## config.mk

```make
export PLATFORM = ihp-sg13g2
export DESIGN_NAME = clock_step_controller_flat
export DESIGN_NICKNAME = d
export VERILOG_FILES = /design/src/rtl/clock_step_controller_pkg.sv /design/src/rtl/clock_step_controller_if.sv /design/src/rtl/clock_step_controller_phase_counter.sv /design/src/rtl/clock_step_controller.sv /design/src/flat_wrapper.sv
export SDC_FILE = /design/constraint.sdc
export NUM_CORES = 1
export LEC_CHECK = 0
export BUFFER_PORTS_ARGS = -buffer_cell sg13g2_buf_2
export CORE_MARGIN = 20
export CORE_UTILIZATION = 49
export DETAILED_ROUTE_END_ITERATION = 8
export PLACE_DENSITY = 0.81
export SETUP_SLACK_MARGIN = 0.02
export SYNTH_ARGS = -nofsm -noshare
export SYNTH_HDL_FRONTEND = slang
export SYNTH_SLANG_ARGS = --single-unit
```

## constraint.sdc

```tcl
create_clock -name clk -period 2 [get_ports clk]
set_clock_uncertainty 0.1 [all_clocks]
set_input_delay 0.4 -clock clk [delete_from_list [all_inputs] [get_ports clk]]
set_output_delay 0.4 -clock clk [all_outputs]
set_load 0.05 [all_outputs]
```

## src/rtl/clock_step_controller_pkg.sv

```systemverilog
// clock_step_controller_pkg: shared prescale default, FSM states and request encodings
package clock_step_controller_pkg;
  localparam int unsigned CPU_CLK_PRESCALE = 32'd50;
  typedef enum logic [1:0] {HALT = 2'd0, RUN = 2'd1, STEP = 2'd2} state_t;
  // Encoded so that a larger value is a higher-priority request
  typedef enum logic [1:0] {REQ_NONE = 2'd0, REQ_RUN = 2'd1, REQ_STEP = 2'd2, REQ_HALT = 2'd3} req_t;
  function automatic req_t req_max(input req_t a, input req_t b);
    return (a > b) ? a : b;
  endfunction
endpackage

```

## src/rtl/clock_step_controller_if.sv

```systemverilog
// clock_step_controller_if: debug control inputs and CPU/RAM enable outputs of the sequencer
interface clock_step_controller_if #(
  parameter int unsigned ADDR_W   = 32,
  parameter int unsigned PRESCALE = 50
);
  logic                        run_req;
  logic                        halt_req;
  logic                        step_req;
  logic                        bp_en;
  logic [ADDR_W-1:0]           bp_addr;
  logic [ADDR_W-1:0]           pc;
  logic                        ram_en;
  logic                        cpu_en;
  logic                        running;
  logic                        bp_hit;
  logic [31:0]                 cycle_count;
  logic [$clog2(PRESCALE)-1:0] phase;
  modport master (
    output run_req, halt_req, step_req, bp_en, bp_addr, pc,
    input  ram_en, cpu_en, running, bp_hit, cycle_count, phase
  );
  modport slave (
    input  run_req, halt_req, step_req, bp_en, bp_addr, pc,
    output ram_en, cpu_en, running, bp_hit, cycle_count, phase
  );
endinterface

```

## src/rtl/clock_step_controller_phase_counter.sv

```systemverilog
// clock_phase_counter: free-running 0..PRESCALE-1 phase counter; ram/cpu strobes fire one cycle ahead of their phase
module clock_phase_counter #(
  parameter int unsigned PRESCALE = 50
) (
  input  logic                        clk,
  input  logic                        rst_n,
  output logic [$clog2(PRESCALE)-1:0] cnt,
  output logic                        period_start,
  output logic                        ram_phase,
  output logic                        cpu_phase
);
  localparam int CW = $clog2(PRESCALE);
  localparam logic [CW-1:0] LAST    = CW'(PRESCALE - 1);
  localparam logic [CW-1:0] RAM_PRE = CW'(PRESCALE / 2 - 2);
  localparam logic [CW-1:0] CPU_PRE = CW'(PRESCALE - 2);
  always_ff @(posedge clk or negedge rst_n)
    if (!rst_n) cnt <= '0;
    else        cnt <= (cnt == LAST) ? '0 : cnt + 1'b1;
  assign period_start = cnt == '0;
  assign ram_phase    = cnt == RAM_PRE;
  assign cpu_phase    = cnt == CPU_PRE;
endmodule

```

## src/rtl/clock_step_controller.sv

```systemverilog
// clock_step_controller: run/halt/step/breakpoint gating of paired RAM and CPU enable pulses
module clock_step_controller
  import clock_step_controller_pkg::*;
#(
  parameter int unsigned PRESCALE = CPU_CLK_PRESCALE,
  parameter int unsigned ADDR_W   = 32
) (
  input logic                    clk,
  input logic                    rst_n,
  clock_step_controller_if.slave bus
);
  state_t                      state, state_nxt;
  req_t                        pend, pend_nxt, req_in, eff;
  logic                        granted, granted_nxt;
  logic                        bp_skip, skip_set, hit_set, hit_clr, bp_match;
  logic                        period_start, ram_phase, cpu_phase;
  logic [$clog2(PRESCALE)-1:0] cnt;
  clock_phase_counter #(.PRESCALE(PRESCALE)) u_phase (
    .clk         (clk),
    .rst_n       (rst_n),
    .cnt         (cnt),
    .period_start(period_start),
    .ram_phase   (ram_phase),
    .cpu_phase   (cpu_phase)
  );
  assign bus.phase   = cnt;
  assign bus.running = state == RUN;
  assign bp_match    = bus.pc[ADDR_W-1:0] == bus.bp_addr[ADDR_W-1:0];
  // A request arriving in the period-start cycle itself takes part in that decision
  always_comb begin
    req_in      = bus.halt_req ? REQ_HALT : bus.step_req ? REQ_STEP : bus.run_req ? REQ_RUN : REQ_NONE;
    eff         = req_max(pend, req_in);
    pend_nxt    = period_start ? REQ_NONE : eff;
    state_nxt   = state;
    granted_nxt = granted;
    skip_set    = 1'b0;
    hit_set     = 1'b0;
    hit_clr     = 1'b0;
    if (period_start) begin
      granted_nxt = 1'b0;
      if (state == RUN) begin
        if (eff == REQ_HALT) state_nxt = HALT;
        else if (bus.bp_en && bp_match && !bp_skip) begin
          state_nxt = HALT;
          hit_set   = 1'b1;
        end else granted_nxt = 1'b1;
      end else if (eff == REQ_RUN || eff == REQ_STEP) begin
        state_nxt   = (eff == REQ_RUN) ? RUN : STEP;
        granted_nxt = 1'b1;
        skip_set    = 1'b1;
        hit_clr     = 1'b1;
      end else state_nxt = HALT;
    end
  end
  always_ff @(posedge clk or negedge rst_n)
    if (!rst_n) begin
      state           <= HALT;
      pend            <= REQ_NONE;
      granted         <= 1'b0;
      bp_skip         <= 1'b0;
      bus.bp_hit      <= 1'b0;
      bus.ram_en      <= 1'b0;
      bus.cpu_en      <= 1'b0;
      bus.cycle_count <= '0;
    end else begin
      state      <= state_nxt;
      pend       <= pend_nxt;
      granted    <= granted_nxt;
      bp_skip    <= skip_set | (bp_skip & ~bus.cpu_en);
      bus.bp_hit <= hit_set | (bus.bp_hit & ~hit_clr);
      bus.ram_en <= granted_nxt & ram_phase;
      bus.cpu_en <= granted_nxt & cpu_phase;
      if (bus.cpu_en) bus.cycle_count <= bus.cycle_count + 32'd1;
    end
endmodule

```

## src/flat_wrapper.sv

```systemverilog
// flat-port wrapper written by rule: the top's interface ports become plain ports
module clock_step_controller_flat import clock_step_controller_pkg::*;
#(
  parameter int unsigned PRESCALE = CPU_CLK_PRESCALE,
  parameter int unsigned ADDR_W   = 32
)
  (clk, rst_n, bus_run_req, bus_halt_req, bus_step_req, bus_bp_en, bus_bp_addr, bus_pc, bus_ram_en, bus_cpu_en, bus_running, bus_bp_hit, bus_cycle_count, bus_phase);
  clock_step_controller_if #(.ADDR_W(ADDR_W), .PRESCALE(PRESCALE)) bus_i ();
  input logic clk;
  input logic rst_n;
  input wire logic [$bits(bus_i.run_req)-1:0] bus_run_req;
  input wire logic [$bits(bus_i.halt_req)-1:0] bus_halt_req;
  input wire logic [$bits(bus_i.step_req)-1:0] bus_step_req;
  input wire logic [$bits(bus_i.bp_en)-1:0] bus_bp_en;
  input wire logic [$bits(bus_i.bp_addr)-1:0] bus_bp_addr;
  input wire logic [$bits(bus_i.pc)-1:0] bus_pc;
  output wire logic [$bits(bus_i.ram_en)-1:0] bus_ram_en;
  output wire logic [$bits(bus_i.cpu_en)-1:0] bus_cpu_en;
  output wire logic [$bits(bus_i.running)-1:0] bus_running;
  output wire logic [$bits(bus_i.bp_hit)-1:0] bus_bp_hit;
  output wire logic [$bits(bus_i.cycle_count)-1:0] bus_cycle_count;
  output wire logic [$bits(bus_i.phase)-1:0] bus_phase;
  assign bus_i.run_req = bus_run_req;
  assign bus_i.halt_req = bus_halt_req;
  assign bus_i.step_req = bus_step_req;
  assign bus_i.bp_en = bus_bp_en;
  assign bus_i.bp_addr = bus_bp_addr;
  assign bus_i.pc = bus_pc;
  assign bus_ram_en = bus_i.ram_en;
  assign bus_cpu_en = bus_i.cpu_en;
  assign bus_running = bus_i.running;
  assign bus_bp_hit = bus_i.bp_hit;
  assign bus_cycle_count = bus_i.cycle_count;
  assign bus_phase = bus_i.phase;
  clock_step_controller #(.PRESCALE(PRESCALE), .ADDR_W(ADDR_W)) u_core (.clk(clk), .rst_n(rst_n), .bus(bus_i));
endmodule
```

=== Word level (Yosys, flattened, before mapping) ===
Index checks and enable logic that the tools add are counted.

* Reduce and logical (&&, ||, !) cells: 6
* Magnitude comparators: 1
* Eq/ne operators: 9
* Muxes and demuxes: 22
* Add/sub/neg operators: 2
* Bitwise logic cells: 8

{| class="wikitable"
|+ Operators by type and width
! kind !! count
|-
| $add A32 B1 Y32 const B || 1
|-
| $eq A32 B32 Y1 || 1
|-
| $mux W2 || 9
|-
| $eq A6 B6 Y1 const B || 2
|-
| $mux W1 || 12
|-
| $add A6 B1 Y6 const B || 1
|-
| $eq A6 B5 Y1 const B || 1
|-
| $logic_not A6 Y1 || 1
|-
| $mux W6 || 1
|-
| $and A1 B1 Y1 || 4
|-
| $eq A2 B1 Y1 const B || 2
|-
| $eq A2 B2 Y1 const B || 2
|-
| $ne A3 B1 Y1 const B || 1
|-
| $gt A2 B2 Y1 || 1
|-
| $logic_and A1 B1 Y1 || 2
|-
| $not A1 Y1 || 2
|-
| $or A1 B1 Y1 || 2
|-
| $reduce_and A2 Y1 || 1
|-
| $logic_not A1 Y1 || 1
|-
| $logic_or A1 B1 Y1 || 1
|}

* Flip-flop bits (word level): 47
* Logic and storage cells: 57

=== Longest topological paths before layout ===
Gate-level depths: netlist of the first run.

* Depth after elaboration: 13
* Depth in mapped cells: 7
* Depth with buffers taken out: 5

=== Cells and area by module ===
Synthesis of the first run repeated with hierarchy kept, for this count alone.

* Cells, all modules: 246
* Area, all modules: 4477.9 um^2

{| class="wikitable"
|+ Modules (own cells, without submodules)
! module !! seq. area each (um^2) !! area each (um^2) !! instances !! cells an instance
|-
| clock_step_controller || 2008.5 || 3882.8 || 1 || 211
|-
| clock_phase_counter || 293.9 || 595.1 || 1 || 35
|}

=== Least setup slack after synthesis of the first run ===
No wires, ideal clock.

* Kind: reg-to-reg
* Start: register u_core.bus.cpu_en (netlist name)
* End: register u_core.bus.cycle_count[29] (netlist name)
* Required time: 1.770 ns
* Cell stages (with the launch flop): 7
* Arrival: 1.517 ns
* Clock period less this slack: 1.747 ns
* Path slack: 0.253 ns
* Setup time: 0.130 ns
* Cell sequence: dfrbpq_1 nand4_1 nor4_2 and4_1 buf_2 nand4_1 xnor2_1

==> results of run 1 <==
[cell families (layout without fill, tap and decap cells)]
logic type                after synthesis  in the layout
xor gates and xnor gates               66             66
and+or+nand+nor                       116            116
DFF                                    47             47
buffers and inverters                  11            141
AOI/OAI and AO/OA                      12             12
muxes                                   1              1
[area by class of cell]
type / instances / area [µm²]
clock inverter: 1 / 5.44
timing repair buffer: 124 / 1100
clock buffer: 9 / 131
sequential: 47 / 2300
inverter: 7 / 38.1
fill: 450 / 2940
multi-input combinational: 195 / 2190
[worst max-delay path by stage]
stage                                             to  slack (ps)  cells after the start               from
final                     u_core.bus.cycle_count[22]         320                      6  u_core.bus.cpu_en
after global placement    u_core.bus.cycle_count[22]         380                      6  u_core.bus.cpu_en
after CTS                 u_core.bus.cycle_count[22]         300                      6  u_core.bus.cpu_en
after global routing      u_core.bus.cycle_count[22]         170                      6  u_core.bus.cpu_en
after detailed placement  u_core.bus.cycle_count[22]         310                      6  u_core.bus.cpu_en
after floorplan           u_core.bus.cycle_count[29]         250                      6  u_core.bus.cpu_en
[metrics by stage]
stage	total power (µW)	setup WS, ps
6_report	1740	317
5_1_grt	1790	168
4_1_cts	1750	298
3_5_place_dp	1400	308
3_3_place_gp	1400	377
2_1_floorplan	1330	253
[power by group through the flow]
| stage | clock, µW | combinational [µW] | sequential (µW) |
|---|---|---|---|
| 5_1_grt | 394 | 136 | 1260 |
| 3_3_place_gp | 0 | 122 | 1270 |
| 6_report | 352 | 125 | 1260 |
| 2_1_floorplan | 0 | 48.0 | 1280 |
| 3_5_place_dp | 0 | 125 | 1280 |
| 4_1_cts | 360 | 125 | 1260 |
[cells in the mapped netlist (2+ instances only)]
cell type,number
dfrbpq_1,47
xor2_1,42
xnor2_1,24
nand2_1,22
nand3_1,19
nor4_1,18
nor2_1,12
nor3_1,10
nand4_1,8
and2_1,7
inv_1,7
a21oi_1,6
and3_1,5
nor2b_1,5
nand2b_1,4
buf_1,3
o21ai_1,3
a21o_1,2
and4_1,2
nand3b_1,2
[flip-flops by register name (all words and copies together), names as in the netlist]
name,cells
u_core.bus.ram_en,1
u_core.pend,2
u_core.bus.bp_hit,1
u_core.granted,1
u_core.bp_skip,1
u_core.state,2
u_core.bus.cpu_en,1
u_core.u_phase.cnt,6
u_core.bus.cycle_count,32
[layer usage]
layer | GRT usage, % | vias up | part of all wire [%]
Metal4 | 0 | 2 | 1.1
Metal1 | - | 1170 | -
Metal5 | 0 | - | 0.030
Metal3 | 12.6 | 24 | 46
Metal2 | 18.5 | 916 | 53
==> flow_metrics.env, run 1 <==
export IMPL_cts_hold_buf=0
export IMPL_first_pass_iters=4
export IMPL_power_frac_clock_pct=20.3
export IMPL_die_x_um=136
export IMPL_die_h_um=136
export IMPL_synth_compound_area_share_pct=2.67
export IMPL_timing_hold_worst_class="reg -> reg"
export IMPL_dr_total_vias=2112
export IMPL_rsz0062_at_grt="false"
export IMPL_grt_pass1_vias=2297
export IMPL_min_to="u_core.bus.cycle_count[31]"
export IMPL_final_period_utilization_pct=84.2
export IMPL_dpl_hpwl_um=8340
export IMPL_ant_nets=0
export IMPL_synth_distinct_cells=25
export IMPL_grt_start_max_net_pins=9
export IMPL_fanout_violations=0
export IMPL_cts_setup_buffers=0
export IMPL_yosysSeqAreaShare_pct=50.5
export IMPL_intPower_uw=1490
export IMPL_powerDensity_mw_per_mm2=301
export IMPL_synthXorXnorAreaFrac_pct=21.0
export IMPL_core_area_mm2=0.00871
export IMPL_rrSetupSlack_ps=320
export IMPL_worstPathCellList="nand4_1 > nor4_2 > and4_1 > buf_1 > nand4_1 > xnor2_1"
export IMPL_synth_top_flop_cell="dfrbpq_1"
export IMPL_wl_metal2_um=5230
export IMPL_drc=0
export IMPL_crit_slowest_cell="nand4_1"
export IMPL_final_common_cell="buf_2"
export IMPL_wl_per_cell_um=26.0
export IMPL_wl_metal3_um=4610
export IMPL_wl_metal4_um=105
export IMPL_end_kind="flop"
export IMPL_routed_wl_um=9950
export IMPL_required_ps=2010
export IMPL_syn_avg_cell_area_um2=18.0
export IMPL_ctsResizeCount=0
export IMPL_ir_worst_vdd_mv=2.16
export IMPL_grt_use_total_pct=7.60
export IMPL_n_antenna_cell=0
export IMPL_placed_cell_area_mm2=0.00563
export IMPL_synth_area_top_cells="dfrbpq_1, xor2_1, xnor2_1, nor4_1, nand3_1"
export IMPL_hold_viol=0
export IMPL_nNetsFinal=454
export IMPL_initial_core_util_pct=52.4
export IMPL_maxSlewHeadroom_pct=88.6
export IMPL_swShare_pct=14.2
export IMPL_synthMuxAreaShare_pct=0.398
export IMPL_synth_top_area_cell="dfrbpq_1"
export IMPL_grt_ovfl_total=0
export IMPL_r2r_end="u_core.bus.cycle_count[22]"
export IMPL_dieArea_mm2=0.0186
export IMPL_cp_top_family="simple AND/OR/NAND/NOR gates"
export IMPL_cts_buffer_depth=2
export IMPL_finalSetupViolCount=0
export IMPL_stdcell_count=383
export IMPL_p_switching_uw=247
export IMPL_layout_common_cells="buf_2, dfrbpq_1, xor2_1"
export IMPL_worstReg2RegStart="u_core.bus.cpu_en"
export IMPL_clock_sinks=47
export IMPL_clock_latency_ps=220
export IMPL_yosys_area_share_simple_pct=23.9
export IMPL_hold_path_cell_count=1
export IMPL_crit_buf_inv=1
export IMPL_hold_ws_ps=186
export IMPL_syn_inst=253
export IMPL_taps=0
export IMPL_postLayoutCoreUtil_pct=66.2
export IMPL_cp_start_kind="flop"
export IMPL_r2r_worst_path_cells=6
export IMPL_rows=24
export IMPL_path_class="reg -> reg"
export IMPL_critPathMaxFanout=8
export IMPL_grt_pass1_wl_um=15400
export IMPL_cpMostUsedCell="nand4_1"
export IMPL_synth_seq_cells=47
export IMPL_fin_crit_ps=1680
export IMPL_synth_top_area_share_pct=50.5
export IMPL_min_from="u_core.bus.cycle_count[31]"
export IMPL_vias_per_cell=5.51
export IMPL_cellLeakagePower_uw=0.215
export IMPL_yosys_warnings=1
export IMPL_critical_path_max_stage_delay_ps=300
export IMPL_stdcell_area_mm2=0.00577
export IMPL_portBuffers=111
export IMPL_seqPwrFrac_pct=72.5
export IMPL_place_congestion=0.635
export IMPL_cts_buffers=9
export IMPL_io_pins=112
export IMPL_critical_path_arrival_ps=1690
export IMPL_outcome="completed"
export IMPL_path_clk_slew_ps=40
export IMPL_slew_violations=0
export IMPL_area_growth_pct=26.5
export IMPL_worstMarginPinSlew_ps=287
export IMPL_syn_num_nets=323
export IMPL_maxCapViolCount=0
export IMPL_drive_gt1_share_pct=31.6
export IMPL_tritoncts="done"
export IMPL_fmax_ghz=0.594
export IMPL_drtIter0Drc=94
export IMPL_combPwrFrac_pct=7.2
export IMPL_cts_htree_levels=3
export IMPL_setup_tns_final_ps=0
export IMPL_syn_area_mm2=0.00456
export IMPL_synth_comb_area_leader="simple AND/OR/NAND/NOR gates"
export IMPL_root_buffer="buf_4"
export IMPL_antenna_found_initial=0
export IMPL_placedCellCount=373
Power figures use the tool's default switching activity.
==> inputs of run 2 (changes only) <==
CORE_UTILIZATION = 45   (was 49)
PLACE_DENSITY = 0.78   (was 0.81)
clock period = 1.4 ns   (was 2 ns; I/O delays follow)
==> flow_metrics.env, run 2 (synthesized netlist as in run 1, its figures left out) <==
export IMPL_outcome="completed"
export IMPL_clock_latency_ps=230
export IMPL_grt_use_total_pct=7.22
export IMPL_dpl_hpwl_um=8820
export IMPL_tritoncts="done"
export IMPL_drtIter0Drc=124
export IMPL_worstMarginPinSlew_ps=233
export IMPL_stdcell_count=414
export IMPL_area_growth_pct=32.9
export IMPL_fmax_ghz=0.738
export IMPL_cts_buffer_depth=2
export IMPL_grt_ovfl_total=0
export IMPL_final_common_cell="buf_2"
export IMPL_grt_pass1_wl_um=15800
export IMPL_wl_metal2_um=5570
export IMPL_cellLeakagePower_uw=0.247
export IMPL_core_area_mm2=0.00948
export IMPL_crit_buf_inv=1
export IMPL_portBuffers=111
export IMPL_routed_wl_um=10500
export IMPL_io_pins=112
export IMPL_largest_register="u_core.bus.cycle_count"
export IMPL_path_clk_slew_ps=50
export IMPL_hold_viol=0
export IMPL_initial_core_util_pct=48.1
export IMPL_largest_reg_flops=32
export IMPL_critPathMaxFanout=7
export IMPL_end_kind="flop"
export IMPL_ir_worst_vdd_mv=5.78
export IMPL_powerDensity_mw_per_mm2=424
export IMPL_taps=0
export IMPL_placedCellCount=391
export IMPL_maxCapViolCount=0
export IMPL_rrSetupSlack_ps=50
export IMPL_grt_pass1_vias=2351
export IMPL_cts_buffers=9
export IMPL_critical_path_max_stage_delay_ps=240
export IMPL_final_period_utilization_pct=96.7
export IMPL_clock_sinks=47
export IMPL_slew_violations=0
export IMPL_worstReg2RegStart="u_core.bus.cycle_count[2]"
export IMPL_r2r_end="u_core.bus.cycle_count[29]"
export IMPL_nNetsFinal=479
export IMPL_drive_gt1_share_pct=32.6
export IMPL_r2r_worst_path_cells=6
export IMPL_timing_hold_worst_class="reg -> reg"
export IMPL_die_x_um=141
export IMPL_fanout_violations=0
export IMPL_die_h_um=141
export IMPL_first_pass_iters=4
export IMPL_min_from="u_core.granted"
export IMPL_wl_metal4_um=173
export IMPL_grt_start_max_net_pins=9
export IMPL_wl_per_cell_um=25.5
export IMPL_hold_path_cell_count=1
export IMPL_path_class="reg -> reg"
export IMPL_rows=25
export IMPL_dieArea_mm2=0.0198
export IMPL_setup_tns_final_ps=0
export IMPL_critical_path_arrival_ps=1370
export IMPL_vias_per_cell=5.49
export IMPL_dr_total_vias=2271
export IMPL_place_congestion=0.636
export IMPL_cts_htree_levels=3
export IMPL_cpMostUsedCell="nand4_1"
export IMPL_crit_slowest_cell="and4_2"
export IMPL_maxSlewHeadroom_pct=90.7
export IMPL_cp_top_family="simple AND/OR/NAND/NOR gates"
export IMPL_total_power_uw=2570
export IMPL_layout_common_cells="buf_2, xor2_1, dfrbpq_1"
export IMPL_min_to="u_core.bus.cpu_en"
export IMPL_fin_crit_ps=1350
export IMPL_ant_nets=0
export IMPL_worstPathCellList="nand4_1 > nor4_2 > and4_2 > buf_8 > nand4_1 > xnor2_1"
export IMPL_root_buffer="buf_4"
export IMPL_reg_largest_list="u_core.bus.cycle_count (32), u_core.u_phase.cnt (6)"
export IMPL_n_antenna_cell=0
export IMPL_rsz0062_at_grt="true"
export IMPL_finalSetupViolCount=0
export IMPL_drc=0
export IMPL_antenna_found_initial=0
export IMPL_cp_start_kind="flop"
export IMPL_required_ps=1410
export IMPL_wl_metal3_um=4800
==> run 2: worst max path at each step <==
stage / from / endpoint / slack, ps / cells past startpoint
3_3_place_gp: bus_pc[5] / u_core.granted / 100 / 6
6_report: u_core.bus.cycle_count[2] / u_core.bus.cycle_count[29] / 50 / 6
2_1_floorplan: u_core.bus.cpu_en / u_core.bus.cycle_count[29] / -200 / 6
3_5_place_dp: u_core.bus.cycle_count[2] / u_core.bus.cycle_count[29] / 20 / 6
4_1_cts: u_core.bus.cycle_count[0] / u_core.bus.cycle_count[29] / -1 / 6
5_1_grt: u_core.bus.cycle_count[2] / u_core.bus.cycle_count[29] / -40 / 6
==> run 2: per-stage QoR <==
step | worst slack (ps) | util, % | hold WS [ps] | area, µm²
2_1_floorplan | -196 | - | 159 | 4590
3_3_place_gp | 104 | 61.2 | 167 | 5810
3_5_place_dp | 18.6 | 61.2 | 166 | 5810
4_1_cts | -0.976 | 63.3 | 174 | 6000
5_1_grt | -39.5 | 63.9 | 166 | 6060
6_report | 45.6 | 63.9 | 180 | 6060
==> run 2: layout make-up <==
class / instances / area (µm²)
Sequential cell: 47 / 2310
Timing Repair Buffer: 149 / 1320
Clock inverter: 1 / 5.44
Fill cell: 506 / 3420
Clock buffer: 15 / 174
Multi-Input combinational cell: 195 / 2210
Inverter: 7 / 38.1
==> run 2: repair_timing <==
item | in CTS | in global routing
endpoints found under the setup margin | 2 | 17
gates cloned | 0 | 0
pin swaps | 4 | 8
setup buffers | 2 | 5
gates resized for setup | 1 | 4
hold buffers | 0 | 0
==> run 2: metal layers <==
metal	share of wire [%]	GRT usage [%]
Metal4	1.6	0
Metal5	0	0
Metal3	46	11.8
Metal2	53	17.8
==> run 2: power breakdown <==
group          total, µW  switching (µW)  internal, µW
clock                582             295           287
sequential          1800            2.14          1800
combinational        185            86.5          98.5
total               2570             384          2180
==> inputs of run 3 (changes only) <==
SYNTH_HIERARCHICAL = 1   (was not set)
==> flow_metrics.env, run 3 <==
export IMPL_outcome="completed"
export IMPL_worstPathCellList="nand4_1 > nor3_2 > and3_2 > buf_1 > nand3_1 > xnor2_1"
export IMPL_stdcell_area_mm2=0.00596
export IMPL_fanout_violations=0
export IMPL_synth_top_flop_cell="dfrbpq_1"
export IMPL_layout_common_cells="buf_2, buf_1, dfrbpq_1"
export IMPL_path_clk_slew_ps=40
export IMPL_root_buffer="buf_4"
export IMPL_synth_area_top_cells="dfrbpq_1, xor2_1, xnor2_1, nand4_1, nand2_1"
export IMPL_powerDensity_mw_per_mm2=428
export IMPL_rows=25
export IMPL_rsz0062_at_grt="true"
export IMPL_syn_num_nets=316
export IMPL_crit_buf_inv=1
export IMPL_rrSetupSlack_ps=110
export IMPL_critical_path_arrival_ps=1300
export IMPL_layout_setup_ws_ps=109
export IMPL_finalSetupViolCount=0
export IMPL_syn_avg_cell_area_um2=18.2
export IMPL_maxCapViolCount=0
export IMPL_crit_slowest_cell="and3_2"
export IMPL_antenna_found_initial=0
export IMPL_maxSlewHeadroom_pct=91.1
export IMPL_grt_start_max_net_pins=9
export IMPL_dieArea_mm2=0.0195
export IMPL_largest_register="u_core/bus.cycle_count"
export IMPL_final_common_cell="buf_2"
export IMPL_dr_total_vias=2224
export IMPL_hold_path_cell_count=3
export IMPL_ir_worst_vdd_mv=3.57
export IMPL_clock_sinks=47
export IMPL_yosys_warnings=5
export IMPL_fin_crit_ps=1290
export IMPL_place_congestion=0.633
export IMPL_cts_hold_buf=0
export IMPL_routed_wl_um=10000
export IMPL_final_period_utilization_pct=92.2
export IMPL_placed_cell_area_mm2=0.00572
export IMPL_syn_inst=246
export IMPL_fmax_ghz=0.774
export IMPL_drc=0
export IMPL_critPathMaxFanout=8
export IMPL_hold_viol=0
export IMPL_initial_core_util_pct=47.7
export IMPL_grt_most_used_layer="Metal2"
export IMPL_grt_pass1_wl_um=15300
export IMPL_portBuffers=111
export IMPL_core_area_mm2=0.00939
export IMPL_largest_reg_flops=32
export IMPL_slew_violations=0
export IMPL_n_antenna_cell=0
export IMPL_end_kind="flop"
export IMPL_drive_gt1_share_pct=34.7
export IMPL_worstSetupStartpoint="u_core/bus.cycle_count[4]"
export IMPL_die_x_um=140
export IMPL_cts_buffers=9
export IMPL_first_pass_iters=4
export IMPL_taps=0
export IMPL_path_class="reg -> reg"
export IMPL_r2r_worst_path_cells=6
export IMPL_synth_distinct_cells=29
export IMPL_critical_path_max_stage_delay_ps=230
export IMPL_worstMarginPinSlew_ps=224
export IMPL_drtIter0Drc=63
export IMPL_syn_area_mm2=0.00448
export IMPL_cp_endpoint="u_core/bus.cycle_count[31]"
export IMPL_dpl_hpwl_um=8180
export IMPL_io_pins=112
export IMPL_worstSetupPathDepth=6
export IMPL_grt_use_metal4_pct=0
export IMPL_grt_use_metal2_pct=16.8
export IMPL_reg_largest_list="u_core/bus.cycle_count (32), u_core/u_phase/cnt (6)"
export IMPL_setup_tns_final_ps=0
export IMPL_wl_per_cell_um=24.5
export IMPL_grt_use_total_pct=7.00
export IMPL_cts_buffer_depth=2
export IMPL_yosysMostFrequentCell="dfrbpq_1"
export IMPL_yosysSeqAreaShare_pct=51.4
export IMPL_cp_top_family="simple AND/OR/NAND/NOR gates"
export IMPL_nNetsFinal=474
export IMPL_cellLeakagePower_uw=0.251
export IMPL_tritoncts="done"
export IMPL_area_growth_pct=33.1
export IMPL_clock_latency_ps=230
export IMPL_synth_seq_cells=47
export IMPL_r2r_end="u_core/bus.cycle_count[31]"
export IMPL_ant_nets=0
export IMPL_grt_pass1_vias=2317
export IMPL_cts_htree_levels=3
export IMPL_synth_top_area_share_pct=51.4
export IMPL_die_h_um=140
export IMPL_metal3_usage_pct=11.8
export IMPL_postLayoutCoreUtil_pct=63.5
export IMPL_grt_ovfl_total=0
export IMPL_timing_hold_worst_class="in -> reg"
export IMPL_worstReg2RegStart="u_core/bus.cycle_count[4]"
export IMPL_cp_start_kind="flop"
export IMPL_pre_cts_ws_ps=-0.609
export IMPL_vias_per_cell=5.44
export IMPL_yosys_top_cells_count="dfrbpq_1, xor2_1, xnor2_1, nand2_1, inv_1"
export IMPL_required_ps=1410
export IMPL_synth_top_area_cell="dfrbpq_1"
==> run 3: changes by cell type after synthesis, sizes merged, moves of 3 or more <==
cell   delta
inv       +8
nand2     -3
nand3     -8
nand4     +6
nor2b     +3
nor3      -4
nor4      -6
o21ai     +5
or2       +3
xnor2     +4
xor2      -7
==> run 3: metal layers <==
| metal | vias to the layer above | part of all wire, % | wire, µm |
|---|---|---|---|
| Metal5 | - | 0 | 0 |
| Metal2 | 1004 | 52 | 5240 |
| Metal3 | 27 | 47 | 4680 |
| Metal1 | 1193 | - | - |
| Metal4 | 0 | 0.99 | 99 |
==> run 3: layout make-up <==
type                    count  area [µm²]
repair buffers            151        1310
multi-input cells         180        2070
clock inverters             1        5.44
clock buffers              15         174
inverters                  15        81.6
fillers                   488        3430
flip-flops and latches     47        2320
==> run 3: worst min-delay path, stage by stage <==
cell and delay, ps:
buf_2 70, inv_1 30, a21oi_1 50
==> run 3: repair_timing <==
action | CTS | global route
gates resized for setup | 0 | 3
setup buffers | 0 | 5
setup endpoints to repair | 0 | 13
==> run 3: where the power goes <==
group / switching (µW) / internal (µW)
Combinational: 73.9 / 93.9
Sequential: 2.15 / 1800
Clock: 292 / 286
Total: 368 / 2180
==> run 3: worst min-delay path by stage <==
| stage | start | slack, ps | endpoint |
|---|---|---|---|
| 4_1_cts | bus_halt_req | 130 | u_core/pend[0] |
| 3_5_place_dp | u_core/u_phase/cnt[0] | 180 | u_core/u_phase/cnt[0] |
| 6_report | bus_halt_req | 140 | u_core/pend[0] |
| 2_1_floorplan | u_core/bp_skip | 170 | u_core/bp_skip |
| 3_3_place_gp | u_core/bus.cycle_count[31] | 170 | u_core/bus.cycle_count[31] |
| 5_1_grt | bus_halt_req | 120 | u_core/pend[0] |
==> run 3: through the flow <==
stage / total power, µW / instances / hold WS, ps
2_1_floorplan: 1890 / 246 / 167
5_1_grt: 2620 / 409 / 125
6_report: 2550 / 409 / 135
3_3_place_gp: 1990 / 388 / 169
4_1_cts: 2560 / 404 / 126
3_5_place_dp: 1990 / 388 / 176
==> run 3: kinds of logic after synthesis <==
| family | Yosys count | share of synthesized area [%] |
|---|---|---|
| compound gates | 18 | 4.13 |
| xor+xnor | 63 | 20.4 |
| buf+inv | 19 | 3.00 |
| flops | 47 | 51.4 |
| simple gates | 99 | 21.0 |
